### src/rtl/fx2_pkg.sv
// Shared types and constants for the FX2LP slave-FIFO writer.
package fx2_pkg;

    typedef enum logic [1:0] {
        StStream = 2'd0,
        StDrain  = 2'd1,
        StPktend = 2'd2,
        StHold   = 2'd3
    } fx2_state_e;

    localparam int unsigned PktBytesDefault = 512;

endpackage

### src/rtl/sync_fifo_8.sv
// Byte-wide synchronous FIFO with occupancy; push while full is taken only alongside a pop.
module sync_fifo_8 #(
    parameter int unsigned DEPTH_LOG2 = 4
) (
    input  logic                  clk_i,
    input  logic                  rst_ni,
    input  logic                  push_i,
    input  logic [7:0]            wdata_i,
    input  logic                  pop_i,
    output logic [7:0]            rdata_o,
    output logic                  full_o,
    output logic                  empty_o,
    output logic [DEPTH_LOG2:0]   level_o
);

    localparam int unsigned Depth = 1 << DEPTH_LOG2;

    logic [7:0]            mem_q [Depth];
    logic [DEPTH_LOG2-1:0] wr_ptr_q, wr_ptr_d;
    logic [DEPTH_LOG2-1:0] rd_ptr_q, rd_ptr_d;
    logic [DEPTH_LOG2:0]   level_q, level_d;
    logic                  push_ok, pop_ok;

    // Level is at most Depth, so its MSB alone marks full.
    assign full_o  = level_q[DEPTH_LOG2];
    assign empty_o = (level_q == '0);
    assign level_o = level_q;
    assign rdata_o = mem_q[rd_ptr_q];

    always_comb begin
        pop_ok   = pop_i && !empty_o;
        push_ok  = push_i && (!full_o || pop_ok);
        wr_ptr_d = push_ok ? wr_ptr_q + 1'b1 : wr_ptr_q;
        rd_ptr_d = pop_ok ? rd_ptr_q + 1'b1 : rd_ptr_q;
        level_d  = level_q;
        if (push_ok && !pop_ok) begin
            level_d = level_q + 1'b1;
        end else if (pop_ok && !push_ok) begin
            level_d = level_q - 1'b1;
        end
    end

    always_ff @(posedge clk_i or negedge rst_ni) begin
        if (!rst_ni) begin
            wr_ptr_q <= '0;
            rd_ptr_q <= '0;
            level_q  <= '0;
        end else begin
            wr_ptr_q <= wr_ptr_d;
            rd_ptr_q <= rd_ptr_d;
            level_q  <= level_d;
        end
    end

    always_ff @(posedge clk_i) begin
        if (push_ok) begin
            mem_q[wr_ptr_q] <= wdata_i;
        end
    end

endmodule

### src/rtl/fx2_fifo_writer.sv
// Buffers the decimated sample stream and drives the FX2LP slave-FIFO write port,
// with host-requested short-packet commit via PKTEND and sticky overflow reporting.
module fx2_fifo_writer
    import fx2_pkg::*;
#(
    parameter int unsigned DEPTH_LOG2 = 4,
    parameter int unsigned PKT_BYTES  = PktBytesDefault
) (
    input  logic                clk_i,
    input  logic                rst_ni,
    input  logic                enable_i,
    input  logic [7:0]          in_data_i,
    input  logic                in_valid_i,
    input  logic                flush_i,
    input  logic                clr_ovf_i,
    input  logic                fulln_i,
    output logic [7:0]          fd_o,
    output logic                slwrn_o,
    output logic                pktendn_o,
    output logic                overflow_o,
    output logic [DEPTH_LOG2:0] level_o
);

    localparam int unsigned CntW = $clog2(PKT_BYTES);

    fx2_state_e      state_q, state_d;
    logic [7:0]      fd_q, fd_d;
    logic            slwrn_q, slwrn_d;
    logic            pktendn_q, pktendn_d;
    logic            overflow_q, overflow_d;
    logic            flush_pend_q, flush_pend_d;
    logic [CntW-1:0] byte_cnt_q, byte_cnt_d;

    logic            fifo_full, fifo_empty;
    logic [7:0]      fifo_head;
    logic            pop, push, cnt_wrap;

    sync_fifo_8 #(
        .DEPTH_LOG2(DEPTH_LOG2)
    ) u_fifo (
        .clk_i   (clk_i),
        .rst_ni  (rst_ni),
        .push_i  (push),
        .wdata_i (in_data_i),
        .pop_i   (pop),
        .rdata_o (fifo_head),
        .full_o  (fifo_full),
        .empty_o (fifo_empty),
        .level_o (level_o)
    );

    always_comb begin
        // HOLD's own visible cycle is idle; its exit decision follows the normal write rule.
        pop      = enable_i && fulln_i && !fifo_empty && (state_q != StPktend);
        push     = in_valid_i && (!fifo_full || pop);
        cnt_wrap = (byte_cnt_q == CntW'(PKT_BYTES - 1));

        state_d      = state_q;
        fd_d         = fd_q;
        slwrn_d      = 1'b1;
        pktendn_d    = 1'b1;
        byte_cnt_d   = byte_cnt_q;
        flush_pend_d = flush_pend_q || flush_i;
        overflow_d   = (overflow_q && !clr_ovf_i) || (in_valid_i && !push);

        if (pop) begin
            slwrn_d    = 1'b0;
            fd_d       = fifo_head;
            byte_cnt_d = cnt_wrap ? '0 : byte_cnt_q + 1'b1;
        end

        if (enable_i) begin
            unique case (state_q)
                StStream: begin
                    if (flush_pend_q) begin
                        // Nothing uncommitted (or FX2 auto-commits now): no zero-length packet.
                        if (byte_cnt_q == '0 || (pop && cnt_wrap)) begin
                            flush_pend_d = 1'b0;
                        end else begin
                            state_d = StDrain;
                        end
                    end
                end
                StDrain: begin
                    if (pop && cnt_wrap) begin
                        flush_pend_d = 1'b0;
                        state_d      = StStream;
                    end else if (fifo_empty && fulln_i) begin
                        pktendn_d    = 1'b0;
                        byte_cnt_d   = '0;
                        flush_pend_d = 1'b0;
                        state_d      = StPktend;
                    end
                end
                StPktend: state_d = StHold;
                StHold:   state_d = StStream;
                default:  state_d = StStream;
            endcase
        end
    end

    always_ff @(posedge clk_i or negedge rst_ni) begin
        if (!rst_ni) begin
            state_q      <= StStream;
            fd_q         <= '0;
            slwrn_q      <= 1'b1;
            pktendn_q    <= 1'b1;
            overflow_q   <= 1'b0;
            flush_pend_q <= 1'b0;
            byte_cnt_q   <= '0;
        end else begin
            state_q      <= state_d;
            fd_q         <= fd_d;
            slwrn_q      <= slwrn_d;
            pktendn_q    <= pktendn_d;
            overflow_q   <= overflow_d;
            flush_pend_q <= flush_pend_d;
            byte_cnt_q   <= byte_cnt_d;
        end
    end

    assign fd_o       = fd_q;
    assign slwrn_o    = slwrn_q;
    assign pktendn_o  = pktendn_q;
    assign overflow_o = overflow_q;

endmodule

### config.mk
export PLATFORM = ihp-sg13g2
export DESIGN_NAME = fx2_fifo_writer
export DESIGN_NICKNAME = d
export VERILOG_FILES = /design/src/rtl/fx2_pkg.sv /design/src/rtl/sync_fifo_8.sv /design/src/rtl/fx2_fifo_writer.sv
export SDC_FILE = /design/constraint.sdc
export NUM_CORES = 1
export LEC_CHECK = 0
export ABC_CLOCK_PERIOD_IN_PS = 3520
export BUFFER_PORTS_ARGS = -buffer_cell sg13g2_buf_2
export CORE_UTILIZATION = 47
export CTS_BUF_LIST = sg13g2_buf_2 sg13g2_buf_4 sg13g2_buf_8
export DETAILED_ROUTE_END_ITERATION = 8
export PLACE_DENSITY = 0.77
export SLEW_MARGIN = 20
export SYNTH_ARGS = -nofsm -noshare
export SYNTH_HDL_FRONTEND = slang
export SYNTH_HIERARCHICAL = 1
export SYNTH_SLANG_ARGS = --single-unit
export TNS_END_PERCENT = 1
### constraint.sdc
create_clock -name clk_i -period 3.52 [get_ports clk_i]
set_input_delay 0.528 -clock clk_i [delete_from_list [all_inputs] [get_ports clk_i]]
set_output_delay 0.528 -clock clk_i [all_outputs]
set_load 0.02 [all_outputs]
# Yosys cells after proc, flatten, opt, wreduce, memory -nomap -nowiden
# Memory sizes are Yosys's and may differ from the RTL's. A register that Yosys moved wholly into a read port is not among the register bits.
# Index checks and enable logic that the tools add are counted.
[totals] mem_count=1 word_cells=78 in_bits=15 mem_bits_rw=128 regBits=28
[mem_list] name="u_fifo.mem_q" words=16 width=8 read_ports=1 rd_ports_with_merged_regs=1 write_ports=1 line_no="sync_fifo_8.sv:18" text="logic [7:0] mem_q [Depth];"
[op_classes] muxes=26 n_reduce_logical=29 n_eq_ne=8 addsub=5
[op_table] cell="two-way mux 9 bit" count=6
[op_table] cell="logical AND 1 bit" count=12
[op_table] cell="two-way mux 1 bit" count=12
[op_table] cell="two-way mux 5 bit" count=2
[op_table] cell="adder 9 x 1 -> 9 bit, second input constant" count=1
[op_table] cell="equality test 9 bit, second input constant" count=1
[op_table] cell="logical NOT 9 bit" count=1
[op_table] cell="adder 4 x 1 -> 4 bit, second input constant" count=2
[op_table] cell="two-way mux 2 bit" count=4
[op_table] cell="one-hot mux 2 bit (4 select lines)" count=1
[op_table] cell="logical NOT 1 bit" count=7
[op_table] cell="!= test 2 bit, second input constant" count=3
[op_table] cell="adder 5 x 1 -> 5 bit, second input constant" count=1
[op_table] cell="logical NOT 5 bit" count=1
[op_table] cell="logical OR 1 bit" count=5
[op_table] cell="subtractor 5 x 1 -> 5 bit, second input constant" count=1
[op_table] cell="equality test 2 bit, second input constant" count=2
[op_table] cell="AND reduction 4 bit" count=1
[op_table] cell="!= test 3 bit, second input constant" count=1
[op_table] cell="equality test 2 x 1 -> 1 bit, second input constant" count=1
[op_table] cell="logical NOT 2 bit" count=1
[op_table] cell="one-hot mux 1 bit (2 select lines)" count=1
[op_table] cell="nonzero test 2 bit" count=1

# Logic depth before layout (Yosys ltp)
[depth] depth_word=11 mapped_depth=14

# Hierarchy
# The synthesis kept the hierarchy.
[modules_own_cells] mod="sync_fifo_8" seq_area_each_um2=6907.4 n_inst=1 area_each_um2=12461.0 cells_each=504
[modules_own_cells] mod="fx2_fifo_writer" seq_area_each_um2=1126.7 n_inst=1 area_each_um2=2003.1 cells_each=105

# Worst setup path after synthesis
# OpenSTA, ideal clock, no wires.
[synth_path] kind="register to register" from="reg u_fifo.level_q[1] (netlist: u_fifo/level_o[1])" to="mem u_fifo.mem_q[7][0]" path_stages_with_launch=15 arrival_time_ns=1.739 slack_ns=1.659 setup_ns=0.122 cell_sequence="dfrbpq_1 > buf_4 > nor3_1 > nand2_1 > inv_1 > nand3b_1 > nor2_1 > buf_2 > nand2b_2 > buf_8 > nand4_1 > buf_4 > nor3_2 > buf_8 > mux2_1"
[synth_between] elab_chain_len=9 word_cells_on_any_way=11 cone_classes="2 x mux; 9 x reduce/logical"
[synth_rtl] element="from (decl)" line_no="sync_fifo_8.sv:21" text="logic [DEPTH_LOG2:0] level_q, level_d;"
[synth_rtl] element="from (signal assigned)" line_no="sync_fifo_8.sv:51" text="level_q <= level_d;"
[synth_rtl] element="logical NOT 5 bit *" line_no="sync_fifo_8.sv:26" text="assign empty_o = (level_q == '0);"
[synth_rtl] element="via fifo_empty" line_no="fx2_fifo_writer.sv:34" text="logic fifo_full, fifo_empty;"
[synth_rtl] element="logical NOT 1 bit *" line_no="fx2_fifo_writer.sv:54" text="pop = enable_i && fulln_i && !fifo_empty && (state_q != StPktend);"
[synth_rtl] element="logical AND 1 bit * (2 in series)" line_no="fx2_fifo_writer.sv:54"
[synth_rtl] element="via pop" line_no="fx2_fifo_writer.sv:36" text="logic pop, push, cnt_wrap;"
[synth_rtl] element="logical OR 1 bit / logical AND 1 bit (equally long branches)" line_no="fx2_fifo_writer.sv:55, sync_fifo_8.sv:31"
[synth_rtl] element="logical AND 1 bit / logical OR 1 bit (equally long branches)" line_no="fx2_fifo_writer.sv:55, sync_fifo_8.sv:32"
[synth_rtl] element="logical AND 1 bit *" line_no="sync_fifo_8.sv:32" text="push_ok = push_i && (!full_o || pop_ok);"
[synth_rtl] element="two-way mux 1 bit *" line_no="sync_fifo_8.sv:56" text="if (push_ok) begin"
[synth_rtl] element="two-way mux 1 bit (implied by the code) *" line_no="sync_fifo_8.sv:57" text="mem_q[wr_ptr_q] <= wdata_i;"
[synth_rtl] element="to (decl)" line_no="sync_fifo_8.sv:18"
# Mark *: on every way through the listed nets, which the timed path passes. The rest lies on a longest branch.

# Worst setup path after layout
[layout_path] from="reg u_fifo.level_q[1] (netlist: u_fifo/level_o[1])" to="mem u_fifo.mem_q[15][1]"
[layout_between] elab_chain_len=9 word_cells_on_any_way=11 cone_classes="2 x mux; 9 x reduce/logical"
[layout_rtl] element="logical NOT 5 bit *" line_no="sync_fifo_8.sv:26"
[layout_rtl] element="via fifo_empty" line_no="fx2_fifo_writer.sv:34"
[layout_rtl] element="logical NOT 1 bit *" line_no="sync_fifo_8.sv:31, fx2_fifo_writer.sv:54"
[layout_rtl] element="logical AND 1 bit (2 in series)" line_no="fx2_fifo_writer.sv:54"
[layout_rtl] element="logical OR 1 bit / logical AND 1 bit (equally long branches)" line_no="fx2_fifo_writer.sv:55, sync_fifo_8.sv:31"
[layout_rtl] element="logical AND 1 bit / logical OR 1 bit (equally long branches)" line_no="fx2_fifo_writer.sv:55, sync_fifo_8.sv:32"
[layout_rtl] element="logical AND 1 bit *" line_no="sync_fifo_8.sv:32"
[layout_rtl] element="two-way mux 1 bit *" line_no="sync_fifo_8.sv:56"
[layout_rtl] element="two-way mux 1 bit (implied by the code) *" line_no="sync_fifo_8.sv:57"
# Marks and branches as above.

==> results.tsv <==
stage	metric	value	unit
timing	Setup-failing EPs final	0	
timing	pins over their fanout limit	1	
final_layout	fraction of layout cells with a size suffix above 1	11.0	%
timing	worst hold margin	300	ps
final_layout	area grow syn2layout	13.5	%
global_route	GRT overflow	0	
final_layout	# nets final	819	
detailed_routing	DRT Pass-1 Iters	4	
clock_network	H-tree depth	5	
synthesis	Yosys reg bits	164	
detailed_routing	final WL	23.2	mm
clock_network	TritonCTS clock tree	built	
synthesis	post-synthesis sequential area ratio	55.5	%
timing	period utilisation layout	73.2	%
synthesis	Primary FF master, synth	dfrbpq_1	
timing	Setup Skew	6.83	ps
synthesis	Avg Cell Area, Syn	23.8	sq um
clock_network	CTS Hold Bufs	0	
detailed_routing	Iter 0 DRT Violations	204	
clock_network	maximum clock insertion buffer count	3	
die	die height	210	um
setup_path	Largest stage delay, worst path	540	ps
final_layout	Antenna Cells	0	
clock_network	Reg clk slew, reported paths	30	ps
synthesis	mux contribution to synthesized area	25.0	%
final_layout	Util after Layout	54.0	%
power_and_ir_drop	PD cells	389	nW/um^2
detailed_routing	DR vias	4859	
timing	fin crit period	2580	ps
die	I/O pin cnt	31	
setup_path	crit path max-delay cell type	nor3_2	
synthesis	area share of the largest cell type after synthesis	55.5	%
synthesis	post-synthesis simple-gate area fraction	8.56	%
power_and_ir_drop	Power Total	6.38	mW
setup_path	CP startpoint kind	flop	
clock_network	# Post-CTS Setup Buffers	0	
timing	Slew HR	72.6	%
synthesis	Area contributors post-synth	dfrbpq_1 56%, mux2_1 19%, mux4_1 6.3%	
die	Well Taps	0	
synthesis	synthesized instance count	609	
die	Die Area	44300	sq um
clock_network	Post-CTS Resized	0	
clock_network	clock root buffer	buf_8	
setup_path	CP Class	reg2reg	
synthesis	Netlist cell types	36	
setup_path	Worst Path Required	3700	ps
setup_path	Worst Path Max Fanout	8	
global_route	largest net degree at the start of global routing	17	
global_route	first-pass GRT wire length	36.2	mm
synthesis	compound-cell area share of the yosys netlist	3.95	%
synthesis	Ys Warns	4	
clock_network	CTS sink cnt	164	
global_route	GR Util All Layers	7.19	%
setup_path	Arrival @ worst endpoint	2760	ps
min_path	Hold Crit Class	reg2reg	
global_route	vias in the first global route	5251	
detailed_routing	DRC viols	0	
timing	fin. max-slew vios	0	
die	Die W	210	um
die	total core area	30400	sq um
power_and_ir_drop	P_leak	976	nW
placement	port buffer count	30	
synthesis	Yosys top cell by area	dfrbpq_1	
placement	post-DP HPWL	16.3	mm
synthesis	Synth Cell Area	14500	sq um
placement	RePlAce Congestion	0.469	
setup_path	ordered list of cells on the worst path	nor3_1 -> nand2_1 -> inv_1 -> nand3b_1 -> nor2_1 -> nand2b_2 -> nand4_1 -> nor3_2 -> mux2_1	
run_status	status	finished with violations	
die	row count	46	
run_status	failing checks	max-fanout violations	
timing	RSZ-0062 raised after global routing	no	
synthesis	largest family of logic cells by synthesized area	multiplexers	
clock_network	number of buffers created by CTS	49	
timing	final hold violation count	0	
timing	Final TNS setup	0	ps
run	max_cap viols	0	
detailed_routing	vias per inst	6.03	
timing	fmax	388	MHz
synthesis	XOR/XNOR share of the synthesized area	1.10	%
die	initial core utilization	47.6	%
setup_path	kind of end point of the critical path	flop	
timing	Worst-Margin Slew	686	ps
power_and_ir_drop	peak supply drop	2.59	mV
detailed_routing	Avg WL per Cell	28.8	um
clock_network	Clock Latency Late Sink	310	ps
global_route	initial antenna violation count	0	
detailed_routing	Detail Route Antenna Nets	0	
-- cell type report --
class,count,area [sq um]
clock buffer,49,1160
clock inverter,4,21.8
fill,1574,14000
inverter,16,88.9
multi-input combinational,370,5590
sequential,164,8030
tie,128,929
timing repair buffer,75,599
-- cells in the final DEF (no fill, tap or decap) --
cell / netlist / final
a21o_1: 2 / 2
a21oi_1: 19 / 19
a221oi_1: 3 / 3
a22oi_1: 7 / 7
and2_1: 6 / 6
and4_1: 1 / 1
and4_2: 1 / 1
buf_1: 21 / 45
buf_2: 11 / 30
buf_8: 13 / 49
dfrbpq_1: 164 / 164
inv_1: 15 / 19
inv_2: 1 / 1
mux2_1: 149 / 149
mux4_1: 24 / 24
nand2_1: 13 / 13
nand2b_1: 7 / 7
nand2b_2: 1 / 1
nand3_1: 12 / 12
nand3b_1: 5 / 5
nand4_1: 7 / 7
nor2_1: 26 / 26
nor2b_1: 15 / 15
nor2b_2: 1 / 1
nor3_1: 4 / 4
nor3_2: 5 / 5
nor4_1: 1 / 1
nor4_2: 1 / 1
o21ai_1: 28 / 28
or2_1: 8 / 8
or3_1: 10 / 10
or4_1: 3 / 3
tiehi: 1 / 128
xnor2_1: 9 / 9
xor2_1: 2 / 2
-- flip-flops by register name (all words and copies together), names as in the netlist --
register and count:
u_fifo/mem_q 128, u_fifo/rd_ptr_q 4, u_fifo/level_o 5, byte_cnt_q 9, fd_o 8, flush_pend_q 1, slwrn_o 1, pktendn_o 1
state_q 2, overflow_o 1, u_fifo/wr_ptr_q 4
-- synth_stat cells (10+ instances only) --
cell,n
a21oi_1,19
buf_1,21
buf_2,11
buf_4,13
buf_8,13
dfrbpq_1,164
inv_1,15
mux2_1,149
mux4_1,24
nand2_1,13
nand3_1,12
nor2_1,26
nor2b_1,15
o21ai_1,28
or3_1,10
-- through the flow --
| stage | worst slack [ps] | cell area (sq um) | std cells |
|---|---|---|---|
| floorplan | 1660 | 15400 | 736 |
| global placement | 1020 | 15200 | 753 |
| detailed placement | 853 | 15200 | 753 |
| CTS | 947 | 16400 | 806 |
| global route | 710 | 16400 | 806 |
| finish | 942 | 16400 | 806 |
-- metal layers --
metal	share of wire, %	GRT usage, %	routed length (um)	vias up
Metal5	0	0	0	-
Metal3	47	12.1	10800	20
Metal2	53	17.2	12300	2246
Metal4	0.35	0	81	0
Metal1	-	-	-	2593
-- logic make-up (layout without fill, tap and decap cells) --
group,count (synthesis),in the layout
compound gates,59,59
xor+xnor,11,11
other cells,1,128
simple gates,127,127
mux,173,173
buf+inv,74,144
flops,164,164
-- power by group --
part           switching, mW  internal, mW  total (mW)
logic                  0.563         0.776        1.34
clock network          0.553          1.02        1.58
registers              0.240          3.23        3.47
total                   1.36          5.02        6.38
-- path summary, 6_finish.rpt --
path / start / end / slack [ps] / cells past startpoint
worst max-delay path: u_fifo/level_o[1] / u_fifo/mem_q[15][1] / 940 / 9
worst min-delay path: overflow_o / overflow_o / 300 / 2
worst max register to register: u_fifo/level_o[1] / u_fifo/mem_q[15][1] / 940 / 9
worst min register to register: overflow_o / overflow_o / 300 / 2
max in group asynchronous: rst_ni / u_fifo/wr_ptr_q[1] / 2300 / 4
min in group asynchronous: rst_ni / u_fifo/level_o[4] / 400 / 1
-- worst max-delay path, delay by kind of cell, from the launching register on --
family	cells	cell delay (ps)
buffers and inverters	1	70
flip-flops	1	240
multiplexers	1	260
AND/OR/NAND/NOR	7	1880
No activity file was read; power rests on OpenSTA's default activity.
